===== src/rtl/contadores_pkg.sv =====
// Shared constants and state encoding for the counter readout initiator.
package contadores_pkg;

  typedef logic [1:0] state_t;

  localparam state_t S_WAIT = 2'd0;
  localparam state_t S_REQ  = 2'd1;
  localparam state_t S_GAP  = 2'd2;
  localparam state_t S_DONE = 2'd3;

  localparam int NUM_CNT_DEF = 5;
  localparam int DATA_W_DEF  = 5;
  localparam int TOUT_DEF    = 15;
  localparam int IDX_W       = 3;
  localparam int TOT_W       = 8;

endpackage


===== src/rtl/lector_timeout.sv =====
// Loadable down-counter watchdog; expire fires in the enabled cycle that would
// take the count from 1 to 0, so a load of N allows exactly N enabled cycles.
module lector_timeout #(
  parameter int W = 4
) (
  input  logic         CLK,
  input  logic         reset,
  input  logic         load,
  input  logic         en,
  input  logic [W-1:0] load_val,
  output logic         expire
);

  logic [W-1:0] cnt;

  always_ff @(posedge CLK or negedge reset) begin
    if (!reset) begin
      cnt <= '0;
    end else if (load) begin
      cnt <= load_val;
    end else if (en && (cnt != '0)) begin
      cnt <= cnt - W'(1);
    end
  end

  assign expire = en && !load && (cnt == W'(1));

endmodule


===== src/rtl/contadores_lector.sv =====
// Readout initiator sweeping the pop-counter block and summing the counts.
// Optional macro CONTADORES_LECTOR_CLR_EN adds a clr pulse alongside done.
//
//   state  | meaning
//   S_WAIT | idle, waiting for start while IDLE is high
//   S_REQ  | req high for the current idx, waiting for valid or timeout
//   S_GAP  | one req-low cycle between indices
//   S_DONE | publish total, strobe done
module contadores_lector
  import contadores_pkg::*;
#(
  parameter int NUM_CNT = NUM_CNT_DEF,
  parameter int DATA_W  = DATA_W_DEF,
  parameter int TOUT    = TOUT_DEF
) (
  input  logic              CLK,
  input  logic              reset,
  input  logic              IDLE,
  input  logic              start,
  input  logic [DATA_W-1:0] data,
  input  logic              valid,
  output logic              req,
  output logic [IDX_W-1:0]  idx,
  output logic [DATA_W-1:0] rd_data,
  output logic [IDX_W-1:0]  rd_idx,
  output logic              rd_valid,
  output logic [TOT_W-1:0]  total,
  output logic              busy,
  output logic              done,
  output logic              tout_err
`ifdef CONTADORES_LECTOR_CLR_EN
  ,
  output logic              clr
`endif
);

  localparam int TW = $clog2(TOUT + 1);
  localparam logic [IDX_W-1:0] LAST_IDX = IDX_W'(NUM_CNT - 1);

  if (NUM_CNT < 1 || NUM_CNT > 8) begin : g_bad_num_cnt
    $error("contadores_lector: NUM_CNT must be in 1..8");
  end
  if (TOUT < 1) begin : g_bad_tout
    $error("contadores_lector: TOUT must be at least 1");
  end

  state_t            state;
  logic [TOT_W-1:0]  acc;
  logic              tmr_load;
  logic              tmr_en;
  logic              tmr_expire;

  // Timer reloads in every non-request cycle, so each S_REQ entry starts fresh.
  assign tmr_load = (state != S_REQ);
  assign tmr_en   = (state == S_REQ) && !valid;

  lector_timeout #(.W(TW)) u_timeout (
    .CLK      (CLK),
    .reset    (reset),
    .load     (tmr_load),
    .en       (tmr_en),
    .load_val (TW'(TOUT)),
    .expire   (tmr_expire)
  );

  assign req = (state == S_REQ);

  always_ff @(posedge CLK or negedge reset) begin
    if (!reset) begin
      state    <= S_WAIT;
      idx      <= '0;
      rd_data  <= '0;
      rd_idx   <= '0;
      rd_valid <= 1'b0;
      total    <= '0;
      busy     <= 1'b0;
      done     <= 1'b0;
      tout_err <= 1'b0;
      acc      <= '0;
`ifdef CONTADORES_LECTOR_CLR_EN
      clr      <= 1'b0;
`endif
    end else begin
      rd_valid <= 1'b0;
      done     <= 1'b0;
`ifdef CONTADORES_LECTOR_CLR_EN
      clr      <= 1'b0;
`endif
      case (state)
        S_WAIT: begin
          if (start && IDLE) begin
            state    <= S_REQ;
            idx      <= '0;
            busy     <= 1'b1;
            tout_err <= 1'b0;
            acc      <= '0;
          end
        end
        S_REQ: begin
          // valid takes priority over a same-cycle timer expiry
          if (valid) begin
            rd_data  <= data;
            rd_idx   <= idx;
            rd_valid <= 1'b1;
            acc      <= acc + TOT_W'(data);
            state    <= S_GAP;
          end else if (tmr_expire) begin
            tout_err <= 1'b1;
            busy     <= 1'b0;
            state    <= S_WAIT;
          end
        end
        S_GAP: begin
          if (idx == LAST_IDX) begin
            state <= S_DONE;
          end else begin
            idx   <= idx + IDX_W'(1);
            state <= S_REQ;
          end
        end
        S_DONE: begin
          total <= acc;
          done  <= 1'b1;
          busy  <= 1'b0;
`ifdef CONTADORES_LECTOR_CLR_EN
          clr   <= 1'b1;
`endif
          state <= S_WAIT;
        end
        default: state <= S_WAIT;
      endcase
    end
  end

endmodule


===== config.mk =====
export PLATFORM = asap7
export DESIGN_NAME = contadores_lector
export DESIGN_NICKNAME = d
export VERILOG_FILES = /design/src/rtl/contadores_pkg.sv /design/src/rtl/lector_timeout.sv /design/src/rtl/contadores_lector.sv
export SDC_FILE = /design/constraint.sdc
export NUM_CORES = 1
export LEC_CHECK = 0
export BUFFER_PORTS_ARGS = -buffer_cell BUFx2_ASAP7_75t_R
export CAP_MARGIN = 20
export CORE_MARGIN = 0.75
export CORE_UTILIZATION = 40
export CORNER = WC
export CTS_BUF_LIST = BUFx8_ASAP7_75t_R
export DETAILED_ROUTE_END_ITERATION = 16
export GPL_TIMING_DRIVEN = 0
export PLACE_DENSITY_LB_ADDON = 0.25
export SLEW_MARGIN = 20
export SYNTH_ARGS = -nofsm -noshare
export SYNTH_HDL_FRONTEND = slang
export SYNTH_SLANG_ARGS = --single-unit

===== constraint.sdc =====
# times in ps, capacitances in fF
create_clock -name CLK -period 830 [get_ports CLK]
set_input_delay 0 -clock CLK [delete_from_list [all_inputs] [get_ports CLK]]
set_output_delay 0 -clock CLK [all_outputs]
set_load 0.5 [all_outputs]

==> results of run 1 <==
[worst max-delay path: stages, from the launching register on]
cell and delay [ps]:
DFFASRHQNx1 115, NOR2x1 41, FAx1 70, INVx1 28, AND3x1 29, OR4x1 68
AND5x2 55, XNOR2x1 21, AND2x4 32
[sequential cells by signal (all words and copies together) (netlist names)]
signal,count
total,8
tout_err,1
rd_valid,1
done,1
state,2
busy,1
rd_idx,3
idx,3
acc,8
u_timeout.cnt,4
rd_data,5
[through the flow]
step / hold WS, ps / setup WS [ps] / instances
after floorplan: -28.2 / 371 / 238
after detailed placement: 59.5 / 345 / 333
final: 1.82 / 341 / 346
after CTS: 1.75 / 341 / 345
after global routing: 2.49 / 321 / 346
after global placement: 60.6 / 351 / 333
[worst max-delay path by stage]
| stage | slack, ps | startpoint | cells past startpoint | to |
|---|---|---|---|---|
| detailed placement | 345 | acc[0] | 7 | acc[4] |
| finish | 341 | acc[0] | 8 | acc[7] |
| global route | 321 | acc[1] | 8 | acc[7] |
| floorplan | 371 | acc[0] | 7 | acc[4] |
| CTS | 341 | acc[0] | 8 | acc[7] |
| global placement | 351 | acc[0] | 7 | acc[4] |
[report_power, final]
part	internal (mW)	total (mW)	switching [mW]
Sequential	0.0638	0.0763	0.0123
Clock	0.0193	0.0325	0.0132
Combinational	0.0485	0.0890	0.0403
[final cells by class]
type	instances	share of cell area [%]
Clock buffer	6	2.89
Sequential cell	37	38.6
Timing Repair Buffer	39	7.87
Clock inverter	1	0.120
Tie cell	37	4.45
Multi-Input combinational cell	116	33.9
Inverter	41	5.06
Tap cell	62	4.98
Buffer	7	2.13
[per-layer routing]
layer / track usage [%] / up-vias
M3: 12.3 / 57
M2: 14.3 / 1080
M5: 2.43 / 0
M6: 0 / 0
M1: - / 770
M7: 0 / -
M4: 2.21 / 28
[cells in the final DEF, fill, tap and decap left out, types with 3 or more instances in the layout]
master	instances
AND2x2	11
AND3x1	9
AO21x1	16
AOI21x1	3
BUFx2	43
BUFx8	6
DFFASRHQNx1	37
INVx1	40
NAND2x1	15
NOR2x1	5
OA211x2	4
OA21x2	16
OAI21x1	6
OR3x1	6
TIEHIx1	37
XNOR2x2	5
[logic make-up after synthesis]
logic type / Yosys count / synth area share, %
compound gates: 50 / 18.4
xor+xnor: 7 / 3.92
fa+ha+maj: 3 / 1.61
buf+inv: 48 / 9.00
flops: 37 / 48.4
other cells: 1 / 0.151
simple gates: 56 / 18.6
==> impl_metrics.env, run 1 <==
export IMPL_synthArstFlopShare_pct=100
export IMPL_avgRoutedWirePerCell_um=1.33
export IMPL_numCtsBuffers=5
export IMPL_drt_iter0_markers=69
export IMPL_r2r_slack_ps=341
export IMPL_placed_area_um2=34.8
export IMPL_grt_usage_pct=6.36
export IMPL_tightest_slew_ps=171
export IMPL_dp_hpwl_um=341
export IMPL_critical_path_class="flip-flop to flip-flop"
export IMPL_grt_start_max_net_pins=38
export IMPL_first_pass_iters=2
export IMPL_area_delta_synth_final_pct=25.3
export IMPL_seq_area_um2=14.0
export IMPL_layout_min_cycle_time_ps=489
export IMPL_die_w_um=10.0
export IMPL_rr_worst_depth=8
export IMPL_die_y_um=10.0
export IMPL_wl_m3_um=222
export IMPL_routabilityCongestion=0.518
export IMPL_ys_ff_latch=37
export IMPL_outcome="complete, no violations"
export IMPL_hp_class="input pin to async pin"
export IMPL_wl_m4_um=23
export IMPL_synth_area_top_cells="DFFASRHQNx1 48%, INVx1 5.9%, OA21x2 5.6%, AO21x1 4.8%, NAND2x1 4.5%"
export IMPL_grt_pass1_wl_um=825
export IMPL_power_mw=0.198
export IMPL_rsz0062_at_grt="false"
export IMPL_clk_latency_ps=66
export IMPL_path_clk_slew_ps=22
export IMPL_hold_violations=0
export IMPL_io_buffer_count=33
export IMPL_cts_sinks=37
export IMPL_pwr_density_cell_mw_per_mm2=5440
export IMPL_syn_avg_cell_area_um2=0.144
export IMPL_via_count=1935
export IMPL_drive_gt1_share_pct=34.9
export IMPL_multi_input_comb_area_um2=12.3
export IMPL_ys_warn_count=1
export IMPL_ys_types=34
export IMPL_fillers=417
export IMPL_start_util_pct=40.9
export IMPL_finalMaxSlewViolations=0
export IMPL_end_kind="flip-flop"
export IMPL_startpoint_type="flip-flop"
export IMPL_fmax_ghz=2.04
export IMPL_core_area_um2=71.0
export IMPL_holdBufCountCts=5
export IMPL_synth_area_leader_cell="DFFASRHQNx1"
export IMPL_drt_total_wl_um=460
export IMPL_drcViolationCount=0
export IMPL_grt_pass1_vias=1902
export IMPL_syn_area_um2=29.0
export IMPL_synth_ff_type="DFFASRHQNx1"
export IMPL_irDropWorstVdd_mv=1.13
export IMPL_final_period_utilization_pct=59.0
export IMPL_routed_via_density=5.59
export IMPL_fin_setup_tns_ps=0
export IMPL_finalSetupViolCount=0
export IMPL_die_area_um2=100
export IMPL_cap_violations=0
export IMPL_maxSlewHeadroom_pct=46.7
export IMPL_p_leak_nw=350
export IMPL_diodes=0
export IMPL_synth_top_area_share_pct=48.4
export IMPL_m2_length_um=195
export IMPL_synthCells=202
export IMPL_critical_path_required_ps=867
export IMPL_worstReg2RegEnd="acc[7]"
export IMPL_ant_nets=0
export IMPL_htree_levels=2
export IMPL_r2r_start="acc[0]"
export IMPL_cts_setup_buffers=0
export IMPL_ys_seq_area_share_pct=48.4
export IMPL_clk_path_buf_depth=2
export IMPL_routed_top_layer="M5"
export IMPL_ctsResizeCount=0
export IMPL_design_area_um2=36.3
export IMPL_synthTopCellsByCount="39 x INVx1, 37 x DFFASRHQNx1, 16 x AO21x1, 16 x OA21x2, 15 x NAND2x1"
export IMPL_cts_tree="done"
export IMPL_nets=295
export IMPL_synth_most_common_cell="INVx1"
export IMPL_rows=31
export IMPL_grt_overflow_total=0
export IMPL_fin_skew_ps=2.79
export IMPL_post_route_util_pct=51.2
export IMPL_worstPathArrival_ps=526
export IMPL_io_pins=34
export IMPL_worstPathMaxFanout=5
export IMPL_cts_root_buf="BUFx8"
Note: power is estimated with default switching activity, not from simulation.
==> inputs of run 2 (changes only) <==
--- a/config.mk
+++ b/config.mk
@@ -5,6 +5,7 @@
 export SDC_FILE = /design/constraint.sdc
 export NUM_CORES = 1
 export LEC_CHECK = 0
+export ABC_AREA = 1
 export BUFFER_PORTS_ARGS = -buffer_cell BUFx2_ASAP7_75t_R
 export CAP_MARGIN = 20
 export CORE_MARGIN = 0.75
==> constraint.sdc (replaced) <==
# times in ps, capacitances in fF
create_clock -name CLK -period 470 [get_ports CLK]
set_input_delay 0 -clock CLK [delete_from_list [all_inputs] [get_ports CLK]]
set_output_delay 0 -clock CLK [all_outputs]
set_load 0.5 [all_outputs]
==> run 2 against run 1 <==
- synthesized cell count grew 5.9%
- routed wire length increased by 4.6%
- combinational power rose by 81%
- worst hold slack better by 0.46 ps
- critical endpoint unchanged
- largest cell class unchanged
- largest power group unchanged
==> impl_metrics.env, run 2 <==
export IMPL_cts_root_buf="BUFx8"
export IMPL_use_m3_pct=12.5
export IMPL_first_pass_iters=3
export IMPL_worstPathArrival_ps=458
export IMPL_drcViolationCount=0
export IMPL_cts_tree="done"
export IMPL_hold_worst_slack_ps=2.28
export IMPL_power_mw=0.336
export IMPL_hold_path_startpoint="valid"
export IMPL_path_clk_slew_ps=21
export IMPL_rsz0062_at_grt="false"
export IMPL_path_common_cell="AOI21x1"
export IMPL_top_usage_layer="M2"
export IMPL_dp_hpwl_um=381
export IMPL_slowest_stage="DFFASRHQNx1"
export IMPL_p_clk_share_pct=17.0
export IMPL_drt_iter0_markers=28
export IMPL_finalSetupViolCount=0
export IMPL_ys_types=32
export IMPL_post_route_util_pct=51.7
export IMPL_cpPeakStageDelay_ps=120
export IMPL_p_leak_nw=362
export IMPL_diodes=0
export IMPL_area_delta_synth_final_pct=24.9
export IMPL_reg_largest_list="acc (8), total (8), rd_data (5)"
export IMPL_r2r_start="acc[1]"
export IMPL_outcome="complete, no violations"
export IMPL_avgRoutedWirePerCell_um=1.34
export IMPL_ctsResizeCount=0
export IMPL_layout_min_cycle_time_ps=421
export IMPL_ys_warn_count=1
export IMPL_instances_no_fill=359
export IMPL_critical_path_required_ps=507
export IMPL_maxSlewHeadroom_pct=48.0
export IMPL_die_area_um2=102
export IMPL_worstPathMaxFanout=4
export IMPL_synth_area_leader_cell="DFFASRHQNx1"
export IMPL_syn_avg_cell_area_um2=0.139
export IMPL_synthTopCellsByCount="40 x INVx1, 37 x DFFASRHQNx1, 20 x NOR2x1, 18 x AO21x1"
export IMPL_nets=308
export IMPL_holdBufCountCts=7
export IMPL_clk_latency_ps=66
export IMPL_start_util_pct=41.4
export IMPL_drt_total_wl_um=481
export IMPL_irDropWorstVdd_mv=2.65
export IMPL_path_buf_inv=1
export IMPL_via_count=1942
export IMPL_clk_path_buf_depth=2
export IMPL_core_area_um2=71.9
export IMPL_finalMaxSlewViolations=0
export IMPL_die_w_um=10.1
export IMPL_startpoint_type="flip-flop"
export IMPL_synthArstFlopShare_pct=100
export IMPL_cp_top_family="flip-flops"
export IMPL_synth_most_common_cell="INVx1"
export IMPL_pwr_density_cell_mw_per_mm2=9050
export IMPL_fin_skew_ps=2.57
export IMPL_placedCellCount=344
export IMPL_grt_pass1_wl_um=820
export IMPL_numCtsBuffers=5
export IMPL_synthCells=214
export IMPL_drive_gt1_share_pct=29.6
export IMPL_die_y_um=10.1
export IMPL_ys_ff_latch=37
export IMPL_hold_violations=0
export IMPL_synth_fa_ha_area_share_pct=0.687
export IMPL_htree_levels=2
export IMPL_switching_share_pct=37.3
export IMPL_io_pins=34
export IMPL_synth_area_top_cells="DFFASRHQNx1 47%, INVx1 5.9%, NOR2x1 5.9%, AO21x1 5.3%, OAI21x1 4.3%"
export IMPL_power_frac_comb_pct=48.0
export IMPL_grt_usage_pct=6.29
export IMPL_ant_nets=0
export IMPL_switching_power_mw=0.125
export IMPL_power_frac_seq_pct=34.9
export IMPL_rows=31
export IMPL_grt_start_max_net_pins=38
export IMPL_fmax_ghz=2.37
export IMPL_synth_compound_area_share_pct=18.3
export IMPL_cts_setup_buffers=0
export IMPL_synth_comb_area_leader="simple AND/OR/NAND/NOR gates"
export IMPL_critPathLaunch="acc[1]"
export IMPL_ys_seq_area_share_pct=47.2
export IMPL_end_kind="flip-flop"
export IMPL_fillers=416
export IMPL_io_buffer_count=32
export IMPL_final_period_utilization_pct=89.6
export IMPL_critical_path_class="flip-flop to flip-flop"
export IMPL_worstPathCellList="INVx1, FAx1, AOI21x1, NAND3x1, AOI21x1, NAND2x2, AND2x4, NOR2x2"
export IMPL_tightest_slew_ps=166
export IMPL_synth_top_area_share_pct=47.2
export IMPL_use_m4_pct=2.68
export IMPL_cap_violations=0
export IMPL_hp_class="input pin to flip-flop"
export IMPL_syn_area_um2=29.7
export IMPL_synth_ff_type="DFFASRHQNx1"
export IMPL_routabilityCongestion=0.530
export IMPL_grt_overflow_total=0
export IMPL_routed_via_density=5.41
export IMPL_p_int_mw=0.210
export IMPL_cts_sinks=37
export IMPL_synth_simple_area_share_pct=21.6
export IMPL_grtUsagem2_pct=14.0
export IMPL_fin_setup_tns_ps=0
export IMPL_grt_pass1_vias=1875
export IMPL_layout_common_cells="41 x INVx1, 41 x BUFx2, 37 x DFFASRHQNx1, 37 x TIEHIx1, 20 x NOR2x1"
export IMPL_synth_xor_area_share_pct=1.13
run 2: cell count changes after synthesis, sizes merged, moves of 3 or more:
| cell | previous run | this run |
|---|---|---|
| INV | 41 | 51 |
| OA211 | 4 | 0 |
| NAND2 | 15 | 12 |
| OR2 | 3 | 0 |
| OA21 | 16 | 6 |
| AOI21 | 3 | 6 |
| XNOR2 | 6 | 2 |
| OAI21 | 6 | 11 |
| AND3 | 9 | 13 |
| NOR2 | 5 | 23 |
| AND2 | 12 | 9 |
run 2: cell type report:
class	instances	area (um^2)	share of cell area (%)
Tap cell	62	1.81	4.87
Clock buffer	6	1.05	2.83
Tie cell	37	1.62	4.36
Sequential cell	37	14.0	37.8
Inverter	51	2.43	6.56
Multi-Input combinational cell	118	12.4	33.4
Timing Repair Buffer	40	2.93	7.89
Clock inverter	1	0.0437	0.118
Buffer	7	0.816	2.20
run 2: final timing paths:
path | end | slack (ps) | cells after the start
max in group asynchronous | total[2] | 426 | 3
worst max-delay path | acc[7] | 49 | 8
worst min register to register | busy | 83 | 1
worst max register to register | acc[7] | 49 | 8
worst min-delay path | tout_err | 2 | 4
min in group asynchronous | u_timeout.cnt[2] | 5 | 3
run 2: worst reg2reg max path, stage delays in order (launching register included):
cell and delay (ps):
DFFASRHQNx1 120, INVx1 46, FAx1 57, AOI21x1 43, NAND3x1 22, AOI21x1 33
NAND2x2 25, AND2x4 34, NOR2x2 14
run 2: per-layer routing:
metal	vias to the layer above	wire [um]
M3	78	236
M7	-	0
M1	789	-
M5	0	11
M2	1059	189
M6	0	0
M4	16	43
run 2: stage by stage:
stage          setup slack (ps)  instance area (um^2)
2_1_floorplan              74.5                  31.3
3_3_place_gp               48.3                  35.4
3_5_place_dp               45.2                  35.4
4_1_cts                    45.2                  37.0
5_1_grt                    26.4                  37.1
6_report                   48.9                  37.1
run 2: kinds of logic (layout without fill, tap and decap cells):
| kind of cell | Yosys count | after routing |
|---|---|---|
| other | 1 | 37 |
| AND/OR/NAND/NOR | 65 | 65 |
| adder cells (fa/ha/maj) | 1 | 1 |
| buffers and inverters | 58 | 105 |
| XOR/XNOR | 2 | 2 |
| flip-flops | 37 | 37 |
| AO/OA/AOI/OAI | 50 | 50 |
run 2: power by group through the flow:
stage	registers, mW	logic [mW]	clock network [mW]
after floorplan	0.117	0.130	0
after global placement	0.119	0.161	0
after global routing	0.119	0.172	0.0605
after detailed placement	0.119	0.162	0
final	0.117	0.161	0.0572
after CTS	0.118	0.163	0.0586
==> inputs of run 3 (changes only) <==
--- a/config.mk
+++ b/config.mk
@@ -18,4 +18,6 @@
 export SLEW_MARGIN = 20
 export SYNTH_ARGS = -nofsm -noshare
 export SYNTH_HDL_FRONTEND = slang
+export SYNTH_HIERARCHICAL = 1
+export SYNTH_MINIMUM_KEEP_SIZE = 0
 export SYNTH_SLANG_ARGS = --single-unit
==> run 3 against run 2 <==
- design area up 8.3%
- sequential cell count unchanged
- critical path depth up 1
- largest cell class is now multi-input combinational cells
- highest routed layer unchanged
==> impl_metrics.env, run 3 <==
export IMPL_fmax_ghz=2.21
export IMPL_pwr_density_cell_mw_per_mm2=9560
export IMPL_ys_ff_latch=37
export IMPL_clk_latency_ps=67
export IMPL_power_mw=0.384
export IMPL_layout_common_cells="53 x BUFx2, 53 x INVx1, 41 x TIEHIx1"
export IMPL_switching_power_mw=0.153
export IMPL_grt_overflow_total=0
export IMPL_place_ws_ps=-19.3
export IMPL_slowest_stage="DFFASRHQNx1"
export IMPL_synth_top_area_share_pct=44.5
export IMPL_cpPeakStageDelay_ps=104
export IMPL_maxSlewHeadroom_pct=57.9
export IMPL_seq_area_um2=14.0
export IMPL_io_buffer_count=33
export IMPL_fin_ws_ps=16.6
export IMPL_design_area_um2=40.2
export IMPL_startpoint_type="flip-flop"
export IMPL_ys_seq_area_share_pct=44.5
export IMPL_routabilityCongestion=0.541
export IMPL_hold_path_startpoint="data[3]"
export IMPL_syn_area_um2=31.5
export IMPL_placedCellCount=378
export IMPL_grt_pass1_vias=2134
export IMPL_path_clk_slew_ps=22
export IMPL_tightest_slew_ps=135
export IMPL_final_period_utilization_pct=96.5
export IMPL_syn_avg_cell_area_um2=0.131
export IMPL_critical_path_class="flip-flop to flip-flop"
export IMPL_routed_via_density=5.33
export IMPL_via_count=2132
export IMPL_io_pins=34
export IMPL_outcome="complete, no violations"
export IMPL_critPathLaunch="state[1]"
export IMPL_synth_ff_type="DFFASRHQNx1"
export IMPL_rsz0062_at_grt="false"
export IMPL_irDropWorstVdd_mv=2.60
export IMPL_synth_area_leader_cell="DFFASRHQNx1"
export IMPL_path_common_cell="AND3x1"
export IMPL_synth_xor_area_share_pct=1.53
export IMPL_cts_tree="done"
export IMPL_grt_usage_pct=6.19
export IMPL_fin_setup_tns_ps=0
export IMPL_synth_compound_area_share_pct=21.3
export IMPL_synthCells=240
export IMPL_cts_sinks=37
export IMPL_switching_share_pct=39.9
export IMPL_avgRoutedWirePerCell_um=1.27
export IMPL_die_w_um=10.4
export IMPL_power_frac_seq_pct=33.0
export IMPL_worstPathArrival_ps=494
export IMPL_end_kind="flip-flop"
export IMPL_power_frac_comb_pct=50.2
export IMPL_fin_skew_ps=2.80
export IMPL_rows=32
export IMPL_dp_hpwl_um=391
export IMPL_critical_path_required_ps=510
export IMPL_drt_iter0_markers=22
export IMPL_finalSetupViolCount=0
export IMPL_finalMaxSlewViolations=0
export IMPL_synth_most_common_cell="INVx1"
export IMPL_synth_simple_area_share_pct=22.0
export IMPL_p_int_mw=0.231
export IMPL_synth_comb_area_leader="simple AND/OR/NAND/NOR gates"
export IMPL_p_clk_share_pct=16.8
export IMPL_ys_types=28
export IMPL_multi_input_comb_area_um2=14.3
export IMPL_hold_violations=0
export IMPL_start_util_pct=41.2
export IMPL_die_area_um2=108
export IMPL_core_area_um2=76.5
export IMPL_grt_start_max_net_pins=16
export IMPL_p_leak_nw=377
export IMPL_instances_no_fill=400
export IMPL_reg_largest_list="acc (8), total (8), rd_data (5)"
export IMPL_first_pass_iters=2
export IMPL_synthArstFlopShare_pct=100
export IMPL_worstPathMaxFanout=6
export IMPL_hp_class="input pin to flip-flop"
export IMPL_fillers=436
export IMPL_area_delta_synth_final_pct=27.7
export IMPL_r2r_start="state[1]"
export IMPL_synth_area_top_cells="DFFASRHQNx1 45%, AO21x1 7.8%, NOR2x1 7.5%, INVx1 7.4%, NAND2x1 5.3%"
export IMPL_diodes=0
export IMPL_cap_violations=0
export IMPL_die_y_um=10.4
export IMPL_clk_path_buf_depth=2
export IMPL_ant_nets=0
export IMPL_synthTopCellsByCount="53 x INVx1, 37 x DFFASRHQNx1, 28 x AO21x1, 27 x NOR2x1, 19 x NAND2x1"
export IMPL_placed_area_um2=37.9
export IMPL_drt_total_wl_um=508
export IMPL_worstPathCellList="INVx4, NOR2x2, NAND2x2, INVx1, AND3x1, AND3x1, AO21x1, AND2x2, OA21x2"
export IMPL_drcViolationCount=0
export IMPL_ys_warn_count=33
export IMPL_nets=346
export IMPL_synth_fa_ha_area_share_pct=0.648
export IMPL_layout_min_cycle_time_ps=453
export IMPL_numCtsBuffers=5
export IMPL_drive_gt1_share_pct=26.2
export IMPL_htree_levels=2
export IMPL_cts_root_buf="BUFx8"
export IMPL_grt_pass1_wl_um=886
run 3: cell types whose count changed in the layout (fill, tap and decap cells not counted), moves of 7 or more:
cell and delta:
BUFx2 +12, NAND2x1 +9, AO21x1 +10, INVx1 +12
INVx2 -9, NOR2x1 +7
run 3: through the flow:
stage	util (%)	hold slack, ps
2_1_floorplan	-	-28.2
3_3_place_gp	49.0	41.9
3_5_place_dp	49.5	7.12
4_1_cts	52.5	1.52
5_1_grt	52.6	1.10
6_report	52.6	1.13
run 3: critical path, delay by kind of cell (launching register included):
kind                   cells  cell delay, ps
AOI/OAI and AO/OA          2              71
buffers and inverters      2              61
DFF                        1             104
and+or+nand+nor            5             189
run 3: path summary, 6_finish.rpt:
| check | end | slack (ps) | cells past startpoint |
|---|---|---|---|
| max | busy | 17 | 9 |
| max reg2reg | busy | 17 | 9 |
| min | rd_data[3] | 1 | 3 |
| min reg2reg | tout_err | 85 | 1 |
| max in group asynchronous | acc[5] | 405 | 5 |
| min in group asynchronous | u_timeout/cnt[1] | 1 | 4 |
run 3: per-layer routing:
layer,wire [um],track usage (%)
M5,13,1.75
M3,245,12.0
M2,214,14.1
M7,0,0
M4,34,2.34
M6,0,0
run 3: layout make-up:
cell class | count | area share (%)
clock buffer | 7 | 3.04
clock inverter | 1 | 0.145
tap | 64 | 4.64
tie | 41 | 4.46
multi-input combinational | 138 | 35.7
inverter | 56 | 6.34
sequential | 37 | 34.9
timing repair buffer | 49 | 9.53
buffer | 7 | 1.30
run 3: cells by family after synthesis:
kind of cell	count (synthesis)
DFF	37
xor gates and xnor gates	3
AOI/OAI and AO/OA	63
other	2
buffers and inverters	63
and+or+nand+nor	71
adders and majority gates	1
run 3: power by group through the flow:
stage	clock, mW	combinational (mW)	sequential (mW)
floorplan	0	0.153	0.127
global placement	0	0.186	0.130
detailed placement	0	0.189	0.130
CTS	0.0656	0.194	0.127
global route	0.0682	0.205	0.129
finish	0.0646	0.193	0.127
run 3: what timing repair did:
action                                  CTS  global route
gates cloned                              0             0
resized for setup                         0             2
hold buffers                             12             0
endpoints found under the setup margin    2             2
endpoints found under the hold margin    29             0
setup buffers                             2             0
